==> config.mk <==
export PLATFORM = asap7
export DESIGN_NAME = oam_dma_ctrl_flat
export DESIGN_NICKNAME = d
export VERILOG_FILES = /design/src/rtl/gb_ppu_pkg.sv /design/src/rtl/oam_dma_ctrl_if.sv /design/src/rtl/oam_dma_ctrl.sv /design/src/flat_wrapper.sv
export SDC_FILE = /design/constraint.sdc
export NUM_CORES = 1
export LEC_CHECK = 0
export ABC_AREA = 1
export BUFFER_PORTS_ARGS = -buffer_cell BUFx2_ASAP7_75t_R
export CAP_MARGIN = 5
export CORE_ASPECT_RATIO = 0.9
export CORE_MARGIN = 0.75
export CORE_UTILIZATION = 40
export CORNER = WC
export CTS_CLUSTER_DIAMETER = 40
export DETAILED_ROUTE_END_ITERATION = 6
export SYNTH_ARGS = -nofsm -noshare
export SYNTH_HDL_FRONTEND = slang
export SYNTH_SLANG_ARGS = --single-unit
==> constraint.sdc <==
# times in ps, capacitances in fF
create_clock -name clk -period 550 [get_ports clk]
set_input_delay 110 -clock clk [delete_from_list [all_inputs] [get_ports clk]]
set_output_delay 110 -clock clk [all_outputs]
set_load 3 [all_outputs]
==> src/rtl/gb_ppu_pkg.sv <==
// Shared definitions for the PPU-side blocks: DMA state encoding, the
// register/memory map constants used by OAM DMA, and the echo-RAM source
// page folding helper.
package gb_ppu_pkg;

    typedef enum logic {
        IDLE = 1'b0,
        XFER = 1'b1
    } DMA_STATES_t;

    localparam logic [15:0] DMA_REG_ADDR   = 16'hFF46;
    localparam logic [15:0] OAM_BASE_ADDR  = 16'hFE00;
    localparam logic [7:0]  ECHO_MIRROR_HI = 8'hE0;

    // Pages E0..FF alias work RAM at C0..DF, so the DMA reads the mirrored page.
    function automatic logic [7:0] dma_src_page(input logic [7:0] reg_val);
        return (reg_val >= ECHO_MIRROR_HI) ? (reg_val - 8'h20) : reg_val;
    endfunction

endpackage

==> src/rtl/oam_dma_ctrl_if.sv <==
// Bus bundle for the OAM DMA sequencer: CPU MMIO access to FF46, the
// source-read port toward the system memory mux and the OAM write port.
// The slave modport is the DMA controller's view; master is the system side.
interface oam_dma_ctrl_if;

    // CPU MMIO side
    logic [15:0] ADDR;
    logic        WR;
    logic        RD;
    logic [7:0]  MMIO_DATA_out;
    logic [7:0]  MMIO_DATA_in;

    // Bus-lock flag toward the arbiter
    logic        DMA_ACTIVE;

    // Source read port (1-cycle synchronous memory behind the mux)
    logic        DMA_RD;
    logic [15:0] DMA_SRC_ADDR;
    logic [7:0]  DMA_SRC_DATA;

    // OAM write port
    logic        OAM_WR;
    logic [7:0]  OAM_ADDR;
    logic [7:0]  OAM_DATA;

    modport slave (
        input  ADDR,
        input  WR,
        input  RD,
        input  MMIO_DATA_out,
        output MMIO_DATA_in,
        output DMA_ACTIVE,
        output DMA_RD,
        output DMA_SRC_ADDR,
        input  DMA_SRC_DATA,
        output OAM_WR,
        output OAM_ADDR,
        output OAM_DATA
    );

    modport master (
        output ADDR,
        output WR,
        output RD,
        output MMIO_DATA_out,
        input  MMIO_DATA_in,
        input  DMA_ACTIVE,
        input  DMA_RD,
        input  DMA_SRC_ADDR,
        output DMA_SRC_DATA,
        input  OAM_WR,
        input  OAM_ADDR,
        input  OAM_DATA
    );

endinterface

==> src/rtl/oam_dma_ctrl.sv <==
// OAM DMA sequencer. A CPU write to FF46 copies OAM_LEN bytes from page
// {FF46, 8'h00} into OAM, one byte every BYTE_CYCLES clocks:
//   phase 0           : issue source read at {src_hi, idx}
//   phase 1           : capture returned source byte
//   phase BYTE_CYCLES-1: write captured byte to OAM[idx]
// A new FF46 write at any time restarts the copy from byte 0; it wins over
// the completion of the final byte. DMA_ACTIVE doubles as the bus-lock flag.
module oam_dma_ctrl
    import gb_ppu_pkg::*;
#(
    parameter int BYTE_CYCLES = 4,
    parameter int OAM_LEN     = 160
) (
    input logic           clk,
    input logic           rst,
    oam_dma_ctrl_if.slave bus
);

    localparam logic [3:0] LAST_PHASE = 4'(BYTE_CYCLES - 1);
    localparam logic [7:0] LAST_IDX   = 8'(OAM_LEN - 1);

    DMA_STATES_t state_q, state_d;
    logic [7:0]  ff46_q, ff46_d;
    logic [7:0]  src_hi_q, src_hi_d;
    logic [7:0]  idx_q, idx_d;
    logic [3:0]  phase_q, phase_d;
    logic [7:0]  buf_q, buf_d;
    logic [15:0] src_addr_q, src_addr_d;
    logic [7:0]  oam_addr_q, oam_addr_d;
    logic [7:0]  oam_data_q, oam_data_d;

    logic        trigger;
    logic        rd_pulse;
    logic        wr_pulse;

    // Decode the FF46 write and the per-byte strobe phases.
    always_comb begin
        trigger  = bus.WR && (bus.ADDR == DMA_REG_ADDR);
        rd_pulse = (state_q == XFER) && (phase_q == 4'd0);
        wr_pulse = (state_q == XFER) && (phase_q == LAST_PHASE);
    end

    // Next-state logic: byte sequencing, buffering and FF46 restart.
    always_comb begin
        state_d    = state_q;
        ff46_d     = ff46_q;
        src_hi_d   = src_hi_q;
        idx_d      = idx_q;
        phase_d    = phase_q;
        buf_d      = buf_q;
        src_addr_d = src_addr_q;
        oam_addr_d = oam_addr_q;
        oam_data_d = oam_data_q;

        case (state_q)
            IDLE: begin
                phase_d = 4'd0;
            end
            XFER: begin
                if (phase_q == 4'd1) begin
                    buf_d = bus.DMA_SRC_DATA;
                end
                if (phase_q == LAST_PHASE) begin
                    phase_d = 4'd0;
                    if (idx_q == LAST_IDX) begin
                        state_d = IDLE;
                        idx_d   = 8'd0;
                    end else begin
                        idx_d = idx_q + 8'd1;
                    end
                end else begin
                    phase_d = phase_q + 4'd1;
                end
            end
            default: begin
                state_d = IDLE;
            end
        endcase

        // Remember the last presented addresses/data so the ports hold between strobes.
        if (rd_pulse) begin
            src_addr_d = {src_hi_q, idx_q};
        end
        if (wr_pulse) begin
            oam_addr_d = idx_q;
            oam_data_d = buf_q;
        end

        // A register write always (re)starts the copy, even on the last byte.
        if (trigger) begin
            ff46_d   = bus.MMIO_DATA_out;
            src_hi_d = dma_src_page(bus.MMIO_DATA_out);
            idx_d    = 8'd0;
            phase_d  = 4'd0;
            state_d  = XFER;
        end
    end

    // State and datapath registers; reset drops the transfer immediately.
    always_ff @(posedge clk or negedge rst) begin
        if (!rst) begin
            state_q    <= IDLE;
            ff46_q     <= 8'h00;
            src_hi_q   <= 8'h00;
            idx_q      <= 8'd0;
            phase_q    <= 4'd0;
            buf_q      <= 8'h00;
            src_addr_q <= 16'h0000;
            oam_addr_q <= 8'h00;
            oam_data_q <= 8'h00;
        end else begin
            state_q    <= state_d;
            ff46_q     <= ff46_d;
            src_hi_q   <= src_hi_d;
            idx_q      <= idx_d;
            phase_q    <= phase_d;
            buf_q      <= buf_d;
            src_addr_q <= src_addr_d;
            oam_addr_q <= oam_addr_d;
            oam_data_q <= oam_data_d;
        end
    end

    // Output drive: strobes come straight from state/phase so reset kills them at once.
    always_comb begin
        bus.MMIO_DATA_in = (bus.ADDR == DMA_REG_ADDR) ? ff46_q : 8'hFF;
        bus.DMA_ACTIVE   = (state_q == XFER);
        bus.DMA_RD       = rd_pulse;
        bus.DMA_SRC_ADDR = rd_pulse ? {src_hi_q, idx_q} : src_addr_q;
        bus.OAM_WR       = wr_pulse;
        bus.OAM_ADDR     = wr_pulse ? idx_q : oam_addr_q;
        bus.OAM_DATA     = wr_pulse ? buf_q : oam_data_q;
    end

endmodule

==> src/flat_wrapper.sv <==
// flat-port wrapper written by rule: the top's interface ports become plain ports
module oam_dma_ctrl_flat import gb_ppu_pkg::*;
#(
    parameter int BYTE_CYCLES = 4,
    parameter int OAM_LEN     = 160
)
  (clk, rst, bus_ADDR, bus_WR, bus_RD, bus_MMIO_DATA_out, bus_MMIO_DATA_in, bus_DMA_ACTIVE, bus_DMA_RD, bus_DMA_SRC_ADDR, bus_DMA_SRC_DATA, bus_OAM_WR, bus_OAM_ADDR, bus_OAM_DATA);
  oam_dma_ctrl_if bus_i ();
  input logic clk;
  input logic rst;
  input wire logic [$bits(bus_i.ADDR)-1:0] bus_ADDR;
  input wire logic [$bits(bus_i.WR)-1:0] bus_WR;
  input wire logic [$bits(bus_i.RD)-1:0] bus_RD;
  input wire logic [$bits(bus_i.MMIO_DATA_out)-1:0] bus_MMIO_DATA_out;
  output wire logic [$bits(bus_i.MMIO_DATA_in)-1:0] bus_MMIO_DATA_in;
  output wire logic [$bits(bus_i.DMA_ACTIVE)-1:0] bus_DMA_ACTIVE;
  output wire logic [$bits(bus_i.DMA_RD)-1:0] bus_DMA_RD;
  output wire logic [$bits(bus_i.DMA_SRC_ADDR)-1:0] bus_DMA_SRC_ADDR;
  input wire logic [$bits(bus_i.DMA_SRC_DATA)-1:0] bus_DMA_SRC_DATA;
  output wire logic [$bits(bus_i.OAM_WR)-1:0] bus_OAM_WR;
  output wire logic [$bits(bus_i.OAM_ADDR)-1:0] bus_OAM_ADDR;
  output wire logic [$bits(bus_i.OAM_DATA)-1:0] bus_OAM_DATA;
  assign bus_i.ADDR = bus_ADDR;
  assign bus_i.WR = bus_WR;
  assign bus_i.RD = bus_RD;
  assign bus_i.MMIO_DATA_out = bus_MMIO_DATA_out;
  assign bus_MMIO_DATA_in = bus_i.MMIO_DATA_in;
  assign bus_DMA_ACTIVE = bus_i.DMA_ACTIVE;
  assign bus_DMA_RD = bus_i.DMA_RD;
  assign bus_DMA_SRC_ADDR = bus_i.DMA_SRC_ADDR;
  assign bus_i.DMA_SRC_DATA = bus_DMA_SRC_DATA;
  assign bus_OAM_WR = bus_i.OAM_WR;
  assign bus_OAM_ADDR = bus_i.OAM_ADDR;
  assign bus_OAM_DATA = bus_i.OAM_DATA;
  oam_dma_ctrl #(.BYTE_CYCLES(BYTE_CYCLES), .OAM_LEN(OAM_LEN)) u_core (.clk(clk), .rst(rst), .bus(bus_i));
endmodule
# After elaboration in Yosys (flattened, before gate mapping)
# Index checks and enable logic that the tools add are counted.
# word_totals
regBits	69
latch_bits	0
ramBits	0
rom_bits	0
in_bits	36
output_inout_bits	43
wordCells	42
n_memories	0
# classes
n_addsub	3
n_mul	0
div_mod_pow	0
n_lt_le_gt_ge	1
n_eq_ne	4
n_shift	0
n_mux	16
n_bitwise	1
n_reduce_logical	8
# ops
op	n
8-bit two-way mux	8
16-bit == test, second input constant	1
16-bit two-way mux	1
8-bit by 1-bit adder with 8-bit output, second input constant	1
8-bit == test, second input constant	1
8-bit greater-or-equal comparator, second input constant	1
4-bit two-way mux	2
4-bit one-hot mux with 2 select lines	1
8-bit by 6-bit subtractor with 8-bit output, second input constant	1
4-bit by 1-bit adder with 4-bit output, second input constant	1
4-bit by 1-bit == test with 1-bit output, second input constant	1
4-bit by 2-bit == test with 1-bit output, second input constant	1
4-bit logical NOT	1
1-bit two-way mux	4
2-bit AND reduction	2
2-bit nonzero test	2
1-bit logical AND	3
1-bit inverter	1

# Longest topological paths before layout
# Gate-level depths: netlist of run 1.
# logic_depth
ltp_word	5
depth_mapped	8
depth_no_buf	8

# Least setup slack after synthesis of run 1
# OpenSTA, ideal clock, no wires.
# synth_path
path_type	register to output
from	register u_core.phase_q[1]
to	output port bus_OAM_ADDR[4]
arrival_time_ps	338.2
setup_slack_ps	101.8
stages_incl_launch_ff	7
path_buffers	1
path_cell_list	DFFASRHQNx1 NOR2x2 NAND2x2 NOR2x2 BUFx3 NOR2x1 AO21x1
# synth_between
elab_chain_cells	3
# synth_rtl
element	line	text
start: declaration	oam_dma_ctrl.sv:26	logic [3:0] phase_q, phase_d;
start signal: assignment	oam_dma_ctrl.sv:116	phase_q <= phase_d;
4-bit by 2-bit == test with 1-bit output	oam_dma_ctrl.sv:40	wr_pulse = (state_q == XFER) && (phase_q == LAST_PHASE);
1-bit logical AND	oam_dma_ctrl.sv:40	
8-bit two-way mux	oam_dma_ctrl.sv:131	bus.OAM_ADDR = wr_pulse ? idx_q : oam_addr_q;
end: declaration	flat_wrapper.sv:21	output wire logic [$bits(bus_i.OAM_ADDR)-1:0] bus_OAM_ADDR;
# No other way between the ends.

# Worst setup path after layout of run 1
# layout_path
from	register u_core.phase_q[2]
to	output port bus_OAM_DATA[5]
# layout_between
elab_chain_cells	3
# layout_rtl
element	line	text
4-bit by 2-bit == test with 1-bit output	oam_dma_ctrl.sv:40	
1-bit logical AND	oam_dma_ctrl.sv:40	
8-bit two-way mux	oam_dma_ctrl.sv:132	bus.OAM_DATA = wr_pulse ? buf_q : oam_data_q;
end: declaration	flat_wrapper.sv:22	output wire logic [$bits(bus_i.OAM_DATA)-1:0] bus_OAM_DATA;
# No other way between the ends.

==> impl.org, run 1 <==
** Clocking
- Clock Latency Late Sink :: 90 ps
- Clock buffers created by TritonCTS :: 9
- For this design, the CTS-stage hold fixing added 0 buffers.
- The tree is rooted in a BUFx4.
- TritonCTS built the clock tree.
- H-Tree Level Count :: 3
- Worst-case clock buffer depth :: 2
- Number of sinks handled by clock tree synthesis :: 62
- Clock-pin slew was measured on the worst setup and hold paths at 33 ps.

** Setup path
- The worst setup path is of the reg2out kind.
- Maximum fanout encountered on the critical timing path :: 9
- At the worst endpoint, the required time is 440 ps.
- In this run the register-to-register setup slack is around 130 ps.
- Critical Path Sink Type :: output port
- Number of gates on the worst path with buffers counted :: 7
- Worst reg-to-reg path cell count :: 5
- The cell family contributing the most delay on the critical path is simple AND/OR/NAND/NOR gates.
- Reg2reg start :: u_core.phase_q[0]
- Crit path max-delay cell type :: DFFASRHQNx1
- The worst setup path is launched from a flip-flop.
- On the worst path, the slowest cell contributes a delay of about 100 ps.
- Walking the worst path, the cells encountered are AND2x4 -> NAND2x2 -> NOR2x2 -> BUFx4f -> NOR2x1 -> AO21x1 -> BUFx2.
- Together, buffers and inverters on the worst path number 2.
- Arrival time of data at the critical path endpoint :: 430 ps
- Worst r2r dst :: u_core.buf_q[4]

** Layout
- The layout has between 600 and 700 filler cells.
- The area growth from synthesis to layout is 29.1%.
- In the final layout, the share of cells above drive strength 1 is 0.303.
- The net count of the finished layout is 497.
- The finished cells cover 59.0 um2.
- At the end of the flow the core is filled with cells to 0.526.
- The repair_antennas step left the layout with diodes totalling 0.

** Global routing
- The via count of the first global-routing pass was 2993.
- In the global route stage, overall resource usage came out at 0.0715.
- After global routing the overflow that remains totals 0.
- Entering global routing, the biggest net connects 45 pins.
- Wire length of the first global-routing pass :: 1.36 mm

** Synthesis
- Gate count of the mapped netlist :: 305
- Proportion of synthesized flip-flops having asynchronous set or reset :: 1.00
- Yosys warnings :: 1
- For this run, the register share of the synthesized area comes to 0.514.
- Top-count cell post-synth :: DFFASRHQNx1
- The biggest area contributor in the post-synthesis netlist is DFFASRHQNx1.
- Avg Synthesized Cell Area :: 0.150 um2
- The commonest cells after synthesis are DFFASRHQNx1 (62), NAND2x1 (54), NOR2x1 (48), AO21x1 (32), INVx1 (30).
- The mapped netlist covers 45.7 um2.
- Fraction of post-synthesis cell area in the top cell type by area :: 0.514
- Sorting the synthesized cells by area gives the leading types as DFFASRHQNx1 (51%), NAND2x1 (10%), NOR2x1 (9.2%), AO21x1 (6.1%), OAI21x1 (4.3%).
- The most used flip-flop cell after synthesis is DFFASRHQNx1.
- Synth cell types :: 25
- The synthesized design contains 62 register bits.

** Route
- Once detail routing completed, the nets flagged for antenna violations numbered 0.
- WL/cell :: 1.52 um
- Residual DRC count :: 0
- DRC violation total after the first TritonRoute iteration :: just under 90
- Via/cell ratio :: 5.72
- Via count :: 3090
- Wires add up to ~820 um.
- The first TritonRoute pass finished after 3 iterations.

** Run status
- The flow ran to the end, and the final reports show no timing, DRC or antenna violations.

** Power and ir drop
- In this run the static leakage power is ~690 nW.
- Power per unit of standard cell area :: about 2600 nW/um2
- Worst supply voltage drop on vdd :: 1330 uV

** Placement
- Prior to clock tree synthesis, the placed netlist has a worst setup slack of between 40 and 50 ps.
- During placement, the flow inserted port buffers numbering 77.
- Detailed placement ended at an HPWL of 606 um.
- After detailed placement, the total cell area comes to 55.4 um2.
- The congestion estimate from routability-driven global placement came to approximately 0.55.

** Flow run
- Max-cap violations in this run came to 0.

** Die
- For this design the top-level I/O count stands at 79.
- Number of rows created at floorplan :: 37
- DIE AREA :: 149 um2
- The floorplan step set the die width to 12.8 um.
- Starting density of the core :: 0.407
- Measured along the y axis, the die boundary spans between 10 and 15 um.
- Placeable Area :: 112 um2

** STA
- Final setup margin :: 10.2 ps
- Slew at the pin closest to its max-slew limit :: 222 ps
- In this run the tightest slew margin relative to its limit is 0.305.
- The number of max-slew violations in the final report came to 0.
- Between clock sinks in the finished design, the worst skew comes to 6.88 ps.
- Setup violations remaining at the end of the flow were counted as 0.
- Final hold analysis gives a worst-case slack of 42.9 ps.
- Post-route minimum period :: 540 ps
- Setup repair after global routing could not meet its margin everywhere.
- Derived from the worst setup path, the maximum achievable clock frequency is about 1.9 GHz.
- Final number of hold-violating endpoints :: 0
- Final worst-path cycle share :: 0.981

** Min path
- The worst hold path belongs to the class in2async.
[worst max path at each step]
| stage | startpoint | end | slack, ps |
|---|---|---|---|
| finish | u_core.phase_q[2] | bus_OAM_DATA[5] | 10 |
| CTS | u_core.phase_q[2] | bus_OAM_DATA[5] | 3 |
| global placement | u_core.phase_q[0] | bus_OAM_DATA[5] | 53 |
| global route | u_core.phase_q[3] | bus_OAM_DATA[5] | -8 |
| detailed placement | u_core.phase_q[0] | bus_OAM_DATA[5] | 49 |
| floorplan | u_core.phase_q[1] | bus_OAM_ADDR[4] | 102 |
[sequential cells by signal, summed over array words and instances, names as in the netlist]
| register | count |
|---|---|
| u_core.phase_q | 4 |
| u_core.src_hi_q | 8 |
| u_core.src_addr_q | 16 |
| u_core.buf_q | 8 |
| u_core.oam_addr_q | 8 |
| u_core.idx_q | 8 |
| u_core.bus.DMA_ACTIVE | 1 |
| u_core.ff46_q | 1 |
| u_core.oam_data_q | 8 |
[worst register-to-register path: stages, from the launching register on]
cell and delay [ps]:
DFFASRHQNx1 111, BUFx3 46, BUFx2 36, OR3x1 115, NAND2x1 43, OA21x2 39
[final cells by class]
type	count	area, um2	share of cell area
clock buffers	12	1.50	0.0254
clock inverters	4	0.321	0.00543
inverters	32	1.46	0.0247
multi-input cells	199	19.5	0.331
flip-flops and latches	62	23.5	0.398
well taps	74	2.16	0.0366
tie cells	62	2.71	0.0459
repair buffers	95	7.83	0.133
[metal layers]
metal	GRT usage	wire length (um)	up-vias
M7	0	0	-
M6	0	0	0
M5	0.0245	31	0
M4	0.0346	72	45
M3	0.138	390	146
M2	0.156	325	1694
M1	-	-	1205
[metrics by stage]
stage,instances,setup TNS (ps),total power [W]
after floorplan,366,0,0.0000684
after global placement,512,0,0.0000752
after detailed placement,512,0,0.0000752
after CTS,536,0,0.000156
after global routing,540,-75.6,0.000161
final,540,0,0.000155
[report_power, final]
part	leakage, nW	switching [W]	internal (W)
Clock	31.6	0.0000389	0.0000422
Combinational	534	0.00000763	0.00000393
Sequential	123	0.000000102	0.0000613
[kinds of logic after synthesis]
group	synth area share
flip-flops	0.514
XOR/XNOR	0.0105
AO/OA/AOI/OAI	0.135
other	0.000957
AND/OR/NAND/NOR	0.279
buffers and inverters	0.0600
[cells in the final DEF, fill, tap and decap left out, drive strengths merged]
cell type / instances
OA21: 9
XOR2: 3
NAND3: 4
AND2: 4
OR3: 4
AOI21: 4
DFFASRHQN: 62
NOR2: 52
OR4: 1
NOR3: 1
AND3: 9
AO21: 32
TIEHI: 62
INV: 36
OAI21: 17
NAND2: 59
BUF: 107
[what timing repair did]
action,CTS,global route
setup buffers,8,4
gates resized for setup,12,25
pin swaps,1,6
setup endpoints to repair,33,30
No activity file was read; power rests on OpenSTA's default activity.
==> inputs of run 2 (changes only) <==
Settings changed: ABC_AREA 1 to unset.
==> run 2 against run 1 <==
The run now ends with negative setup slack unresolved. Fmax fell by 2.4%. Global-route usage rose by 0.43 points. Sequential power fell by 5.0%. Via count rose by 3.1%. Sequential share of layout area rose by 0.11 points. Flip-flop and latch count did not move. First-iteration DRC count fell by 24%. Core utilization rose by 3.2 points. Register-to-register slack got worse by 20 ps. Die area fell by 6.0%. Non-clock buffer count rose by 17. Critical path depth fell by 1. Critical path type unchanged. Critical endpoint is now bus_OAM_ADDR[5]. Largest cell class unchanged.
==> impl.org, run 2 <==
** Run status
- Status :: complete, but fails checks
- The checks that failed: negative setup slack.

** Global routing
- Pin count of the biggest net entering global routing :: 58 (+29%)
- Combined global-route utilization of all metal layers :: 0.0758 (+0.00430)
- The residual overflow from global routing is 0 (unchanged).
- The global-route wire length before repair is 1.34 mm (-1.1%).
- Via count of the first global-routing pass :: 3015 (+0.74%)

** Die
- The initial cell density of the core is 0.403 (-0.00395).
- The standard cell core area was 106 um2 (-6.0%).
- Die boundary width :: 12.4 um (-3.1%)
- The die height is 11.3 um (-3.0%).
- The count of boundary I/O pins is 79 (unchanged).
- DIE AREA :: 140 um2 (-6.0%)
- The number of core rows was 36 (-2.7%).

** Layout
- The library cells used most frequently in the layout, excluding fill and tap cells, are BUFx2 (80), DFFASRHQNx1 (62), TIEHIx1 (62).
- Max FFs per register :: 16 (unchanged)
- The total inserted antenna cells came to 0 (unchanged).
- The share of the core filled with cells in the final layout came to 0.558 (+0.0319).
- Number of nets in the layout :: 478 (-3.8%)
- More flip-flops sit in one register than any other, and that register is u_core.src_addr_q.
- The fraction of layout instances using a drive strength above 1 was 0.447 (+0.145).
- Fill count :: 588 (-8.6%)
- The area growth from synthesis to layout is 38.3%.
- Most common cell after layout, fill and taps aside :: BUFx2
- Final cell count without fillers :: 517 (-4.3%)

** Synthesis
- Gate count of the mapped netlist :: 268 (-12%)
- After synthesis, the largest family of logic cells by area is simple AND/OR/NAND/NOR gates.
- The number of flip-flops and latches in the synthesized netlist came to 62 (unchanged).
- The simple-gate area share of the yosys netlist came to 0.232 (-0.0472).
- The compound-gate portion of the synthesized area came to 0.154 (+0.0189).
- The average footprint of a synthesized cell was 0.159 um2 (+6.0%).
- The proportion of netlist area held by the largest area contributor was 0.552 (+0.0380).
- Yosys warnings :: 1 (unchanged)
- Most common flop cell mapped by yosys :: DFFASRHQNx1
- Top-count cell post-synth :: DFFASRHQNx1
- The combined area of all synthesized cells came to 42.6 um2 (-6.9%).
- The synthesized-area fraction occupied by adder cells is 0 (unchanged).
- Cell taking the most area after synthesis :: DFFASRHQNx1
- The number of distinct library cell variants in the gate-level netlist after synthesis came to 26 (+4.0%).
- Sequential cell area fraction in the yosys report :: 0.552 (+0.0380)
- The commonest cells after synthesis are DFFASRHQNx1 (62), NAND2x1 (37), INVx1 (24), OA21x2 (23), AND2x2 (22).
- The share of async-settable or async-resettable flops after synthesis is 1.00 (unchanged).
- Leading post-synthesis cells by cell area :: DFFASRHQNx1 (55%), NAND2x1 (7.6%), AOI21x1 (5.8%), OA21x2 (5.5%), AND2x2 (4.5%)
- XOR/XNOR share of the synthesized area :: 0.00754 (-0.00299)

** Setup path
- Reg2reg start :: u_core.phase_q[3]
- Worst reg-to-reg path cell count :: 6 (+1)
- The worst setup path is of the reg2out kind.
- The worst setup path is launched from a flip-flop.
- The register-to-register path setup slack came to 113 ps (-20 ps).
- The worst setup path is captured at an output port.
- Maximum fanout encountered on the critical timing path :: 6 (-3)
- The endpoint identified for the worst register-to-register timing path is u_core.buf_q[3].
- Required @ worst endpoint :: 440 ps (about the same)
- Arrival time of data at the critical path endpoint :: 443 ps (+13 ps)

** Placement
- The placed cell count came to 476 (-7.0%).
- The pre-CTS setup slack was 34.9 ps (-14.0 ps).
- The detailed-placement wirelength estimate was 558 um (-7.9%).
- The number of port buffers is 77 (unchanged).
- Final weighted congestion in routability-driven placement :: 0.525 (-4.1%)

** Clocking
- The number of buffers inserted for hold repair after clock tree synthesis is 0 (unchanged).
- Clock tree from TritonCTS :: done
- The clock latency of the later-clocked register in the worst-skew pair came to 89 ps (about the same).
- H-Tree Level Count :: 3 (unchanged)
- Clock buffers created by TritonCTS :: 9 (unchanged)
- The number of buffers between clock root and the deepest sink is 2 (unchanged).
- Clock transition at path regs :: 32 ps (about the same)
- The clock sink count came to 62 (unchanged).
- Root Buffer Master :: BUFx4

** Min path
- The worst hold path passes through 2 cells.
- Worst hold endpoint :: u_core.buf_q[5]
- The tightest min-delay check is of the in2reg type.
- The startpoint identified for the worst hold timing path is bus_DMA_SRC_DATA[5].

** STA
- Final setup margin :: -2.81 ps (-13.0 ps)
- The maximum clock frequency was 1.81 GHz (-2.4%).
- Setup repair after global routing could not meet its margin everywhere.
- Post-route minimum period :: 553 ps (+13.0 ps)
- Setup violators final :: 6 (+6)
- Hold_ws :: 51.2 ps (+8.29 ps)
- The number of max-slew violations in the final report is 0 (unchanged).
- Final number of hold-violating endpoints :: 0 (unchanged)
- The final worst-path cycle share came to 1.01 (+0.0237).
- The total negative slack for setup checks came to -6.81 ps (-6.81 ps).
- The transition time of the tightest slew-check pin was 264 ps (+41.5 ps).
- Relative max-transition margin :: 0.175 (-0.130)
- The setup clock skew after layout is 5.83 ps (-1.06 ps).

** Route
- First drt pass iteration count :: 2 (-1)
- The routed wire length came to 833 um (+1.6%).
- The number of DRC markers after the initial detailed-route iteration was 67 (-24%).
- Residual DRC count :: 0 (unchanged)
- Wire length on M4 :: 65 um (-9.7%)
- The M3 wirelength from detailed routing came to 396 um (+1.5%).
- WL/cell :: 1.61 um (+6.1%)
- Remaining antenna violation count after routing :: 0 (unchanged)
- The M2 routed wirelength after detailed routing is 321 um (-1.2%).
- Via/cell ratio :: 6.16 (+7.7%)
- Via count :: 3187 (+3.1%)

** Power and ir drop
- Worst supply voltage drop on vdd :: 1490 uV (+12%)
- The total power per unit cell area is 2530 nW/um2 (-3.5%).
- The leakage power summed over all cells is 813 nW (+18%).

** Flow run
- Number of maximum-capacitance constraint violations :: 0 (unchanged)
## run 2: changes by cell type in the layout (fill, tap and decap cells not counted), sizes merged, moves of 14 or more
cell,change
AOI21,+17
AND2,+18
AO21,-24
OA21,+14
NAND2,-22
BUF,+17
NOR2,-49
## run 2: kinds of logic after synthesis
kind of cell | count (synthesis)
buffers and inverters | 38
flip-flops | 62
AO/OA/AOI/OAI | 59
AND/OR/NAND/NOR | 106
other | 1
XOR/XNOR | 2
## run 2: where the power goes
| part | switching (W) | total [W] | internal [W] |
|---|---|---|---|
| sequential | 0.000000248 | 0.0000584 | 0.0000580 |
| combinational | 0.00000754 | 0.0000127 | 0.00000453 |
| clock | 0.0000367 | 0.0000778 | 0.0000410 |
## run 2: worst max-delay path, cell delays in order, from the launching register on
cell and delay [ps]:
DFFASRHQNx1 104, OR2x2 45, OR3x2 78, BUFx6f 44, NAND2x1 17, OA21x2 38
BUFx6f 28
## run 2: area by class of cell
class,count,area [um2],area share
clock inverters,2,0.175,0.00297
well taps,72,2.10,0.0357
repair buffers,112,9.51,0.162
clock buffers,12,1.50,0.0255
inverters,26,1.24,0.0211
multi-input cells,167,18.0,0.306
flip-flops and latches,62,23.5,0.399
tie cells,62,2.71,0.0461
repair inverters,2,0.131,0.00223
## run 2: through the flow
step	cell area, um2	power, W
floorplan	45.2	0.0000653
global placement	52.7	0.0000719
detailed placement	52.7	0.0000721
CTS	57.0	0.000150
global route	58.9	0.000154
finish	58.9	0.000149
## run 2: timing repair
item	CTS	global route
gates resized for setup	52	20
setup buffers	11	12
endpoints found under the setup margin	33	32
pin swaps	3	4
endpoints found under the hold margin	0	0
gates cloned	4	0
## run 2: worst max-delay path by stage
| stage | start | to | slack, ps | cells after the start |
|---|---|---|---|---|
| 2_1_floorplan | u_core.phase_q[0] | bus_OAM_ADDR[3] | 72 | 6 |
| 3_3_place_gp | bus_ADDR[12] | bus_MMIO_DATA_in[7] | 34 | 6 |
| 3_5_place_dp | bus_ADDR[12] | bus_MMIO_DATA_in[7] | 35 | 6 |
| 4_1_cts | u_core.phase_q[1] | bus_OAM_DATA[2] | -6 | 6 |
| 5_1_grt | u_core.phase_q[0] | bus_OAM_DATA[2] | -20 | 6 |
| 6_report | u_core.phase_q[1] | bus_OAM_ADDR[5] | -3 | 6 |
## run 2: routing by layer
metal / GRT usage / part of all wire
M3: 0.142 / 0.48
M5: 0.0339 / 0.058
M6: 0 / 0
M4: 0.0238 / 0.078
M7: 0 / 0
M2: 0.176 / 0.39
==> inputs of run 3 (changes only) <==
Settings changed: RECOVER_POWER set to 25.
==> run 3 against run 2 <==
The run ends with max-slew violations, negative setup slack unresolved. Count of clock-buffer cells in the layout did not move. Combinational power hardly changed. Sequential power about the same. Core utilization about the same. Clock skew unchanged. Via count did not move. Worst setup slack is the same. Critical path depth unchanged. Fmax unchanged.
==> impl.org, run 3 (same netlist as run 2, synthesis figures left out) <==
** STA
- The transition time of the tightest slew-check pin came to 383 ps (+119 ps).
- The worst slew slack as a fraction of its limit came to -0.196 (-0.372).
- The final worst-path cycle share came to 1.01 (unchanged).
- Worst clock skew on the final layout :: 5.83 ps (unchanged)
- The number of failing hold endpoints at the final stage is 0 (unchanged).
- The setup violation total in the final timing report is 6 (unchanged).
- Final setup margin :: -2.81 ps (unchanged)
- Post-route minimum period :: 553 ps (unchanged)
- Setup repair after global routing could not meet its margin everywhere.
- Maximum clock rate :: 1.81 GHz (unchanged)
- The number of max-slew violations in the final report was 58 (+58).

** Placement
- Final weighted congestion in routability-driven placement :: 0.525 (unchanged)
- The placed cell count was 476 (unchanged).
- The standard cell area after detailed placement was 52.7 um2 (unchanged).
- The detailed-placement wirelength estimate was 558 um (unchanged).
- Port Buf Inserts :: 77 (unchanged)
- The pre-CTS setup slack was 34.9 ps (unchanged).

** Layout
- The total inserted antenna cells is 0 (unchanged).
- Leaving out fill and tap cells, the most frequent cell in the layout is BUFx2.
- Share of final-layout standard cells stronger than drive strength 1 :: 0.447 (unchanged)
- Max FFs per register :: 16 (unchanged)
- Final cell count without fillers :: 517 (unchanged)
- Final design area excluding fillers :: 58.8 um2 (about the same)
- The number of nets in the layout came to 478 (unchanged).
- Fill count :: 589 (+0.17%)
- In the layout the commonest cells are BUFx2 (81), DFFASRHQNx1 (62), TIEHIx1 (62).
- Synthesis-to-layout area growth :: 38.3% (about the same)
- Counting flops per register, the top entry is u_core.src_addr_q.

** Route
- The final routed wire length divided by cell count is 1.61 um (unchanged).
- Via/cell ratio :: 6.16 (unchanged)
- The total via count after detailed routing came to 3187 (unchanged).
- Remaining antenna violation count after routing :: 0 (unchanged)
- Residual DRC count :: 0 (unchanged)
- Routed Wire Length :: 833 um (unchanged)
- The number of DRC markers after the initial detailed-route iteration came to 67 (unchanged).
- First drt pass iteration count :: 2 (unchanged)

** Power and ir drop
- Net Sw Power :: 0.0000445 W (unchanged)
- The worst IR drop on VDD was 1490 uV (about the same).
- Power per unit of standard cell area :: 2530 nW/um2 (about the same)
- The relative contribution of combinational cells to total power is 0.085 (about the same).
- The share of total power in the clock network is 0.522 (about the same).
- The share of power burned in registers is 0.392 (about the same).
- The internal power consumption came to 0.000104 W (about the same).
- Lkg Pwr :: 812 nW (about the same)
- The net switching fraction of the power is 0.299 (about the same).

** Global routing
- The aggregate global-route resource usage came to 0.0758 (unchanged).
- Global route overflow :: 0 (unchanged)
- Via count of the first global-routing pass :: 3015 (unchanged)
- Pin count of the biggest net entering global routing :: 58 (unchanged)
- The global-route wire length before repair came to 1.34 mm (unchanged).

** Clocking
- Number of buffers inserted for hold repair after clock tree synthesis :: 0 (unchanged)
- Clock transition at path regs :: 32 ps (about the same)
- Clock buffers created by TritonCTS :: 9 (unchanged)
- Number of sinks handled by clock tree synthesis :: 62 (unchanged)
- Worst-case clock buffer depth :: 2 (unchanged)
- The clock latency of the later-clocked register in the worst-skew pair was 89 ps (about the same).
- H-Tree Level Count :: 3 (unchanged)
- The cell sitting at the root of the clock tree is a BUFx4.
- Clock tree from TritonCTS :: done

** Setup path
- The critical path data arrival time is 443 ps (about the same).
- The data required time at the worst endpoint was 440 ps (about the same).
- The most numerous cell type found on the critical path is BUFx6f.
- The peak fanout along the critical path was 6 (unchanged).
- Critical Path Sink Type :: output port
- The slowest stage of the critical path is the DFFASRHQNx1 cell.
- The worst setup path is launched from a flip-flop.
- The critical path starts at u_core.phase_q[1].
- Largest stage delay on the critical path :: 104 ps (about the same)
- The worst setup path is of the reg2out kind.
- List of cells traversed by the critical path :: OR2x2 -> OR3x2 -> BUFx6f -> NAND2x1 -> OA21x2 -> BUFx6f
- Reg2reg start :: u_core.phase_q[3]

** Min path
- Path type of the worst min-delay path :: in2reg
- Launch point of the worst hold path :: bus_DMA_SRC_DATA[5]

** Die
- The width of the die came to 12.4 um (unchanged).
- Number of rows created at floorplan :: 36 (unchanged)
- Placeable Area :: 106 um2 (unchanged)
- Die span in y :: 11.3 um (unchanged)
- The count of boundary I/O pins was 79 (unchanged).
- The total die area was 140 um2 (unchanged).
- The initial cell density of the core was 0.403 (unchanged).

** Run status
- The run finished, with violations left.
- Violations in the final reports :: max-slew violations, negative setup slack

** Flow run
- Number of maximum-capacitance constraint violations :: 0 (unchanged)
run 3: changes by cell type in the layout (fill, tap and decap cells not counted):
cell / before / now
BUFx2: 80 / 81
BUFx3: 18 / 17
run 3: path summary, 6_finish.rpt:
path                       cells after the start                     to  slack [ps]
max                                            6        bus_OAM_ADDR[5]          -3
min                                            2        u_core.buf_q[5]          51
max reg2reg                                    6        u_core.buf_q[3]         113
min reg2reg                                    1   u_core.oam_data_q[1]          78
max in group asynchronous                      2      u_core.phase_q[1]         270
min in group asynchronous                      1  u_core.src_addr_q[12]         105
run 3: what timing repair did:
item / CTS / global route
gates cloned: 4 / 0
setup buffers: 11 / 12
setup endpoints to repair: 33 / 32
pin swaps: 3 / 4
gates resized for setup: 52 / 20
run 3: area by class of cell:
type / instances / area (um2) / area share
clock buffers: 12 / 1.50 / 0.0255
clock inverters: 2 / 0.175 / 0.00297
inverters: 26 / 1.24 / 0.0211
multi-input cells: 167 / 18.0 / 0.306
flip-flops and latches: 62 / 23.5 / 0.399
well taps: 72 / 2.10 / 0.0357
tie cells: 62 / 2.71 / 0.0461
repair buffers: 112 / 9.49 / 0.161
repair inverters: 2 / 0.131 / 0.00223
run 3: power by group through the flow:
stage | combinational [W] | clock [W] | sequential, W
after floorplan | 0.00000532 | 0 | 0.0000600
after global placement | 0.0000119 | 0 | 0.0000600
after detailed placement | 0.0000120 | 0 | 0.0000600
after CTS | 0.0000125 | 0.0000788 | 0.0000584
after global routing | 0.0000136 | 0.0000825 | 0.0000583
final | 0.0000127 | 0.0000778 | 0.0000584
run 3: per-layer routing:
| metal | global-route usage | vias up | wire [um] |
|---|---|---|---|
| M3 | 0.142 | 169 | 396 |
| M1 | - | 1195 | - |
| M2 | 0.176 | 1756 | 321 |
| M4 | 0.0238 | 67 | 65 |
| M5 | 0.0339 | 0 | 48 |
| M6 | 0 | 0 | 0 |
| M7 | 0 | - | 0 |
run 3: worst max-delay path: cells and delay by family (launching register included):
| kind | cells | cell delay, ps |
|---|---|---|
| and+or+nand+nor | 3 | 140 |
| buffers and inverters | 2 | 72 |
| DFF | 1 | 104 |
| AOI/OAI and AO/OA | 1 | 38 |
run 3: through the flow:
step	TNS (ps)	hold slack, ps	total power, W	utilization
finish	-6.81	51.2	0.000149	0.558
floorplan	0	80.1	0.0000653	-
global placement	0	78.9	0.0000719	0.499
CTS	-33.2	49.4	0.000150	0.540
global route	-379	44.8	0.000154	0.558
detailed placement	0	79.6	0.0000721	0.499
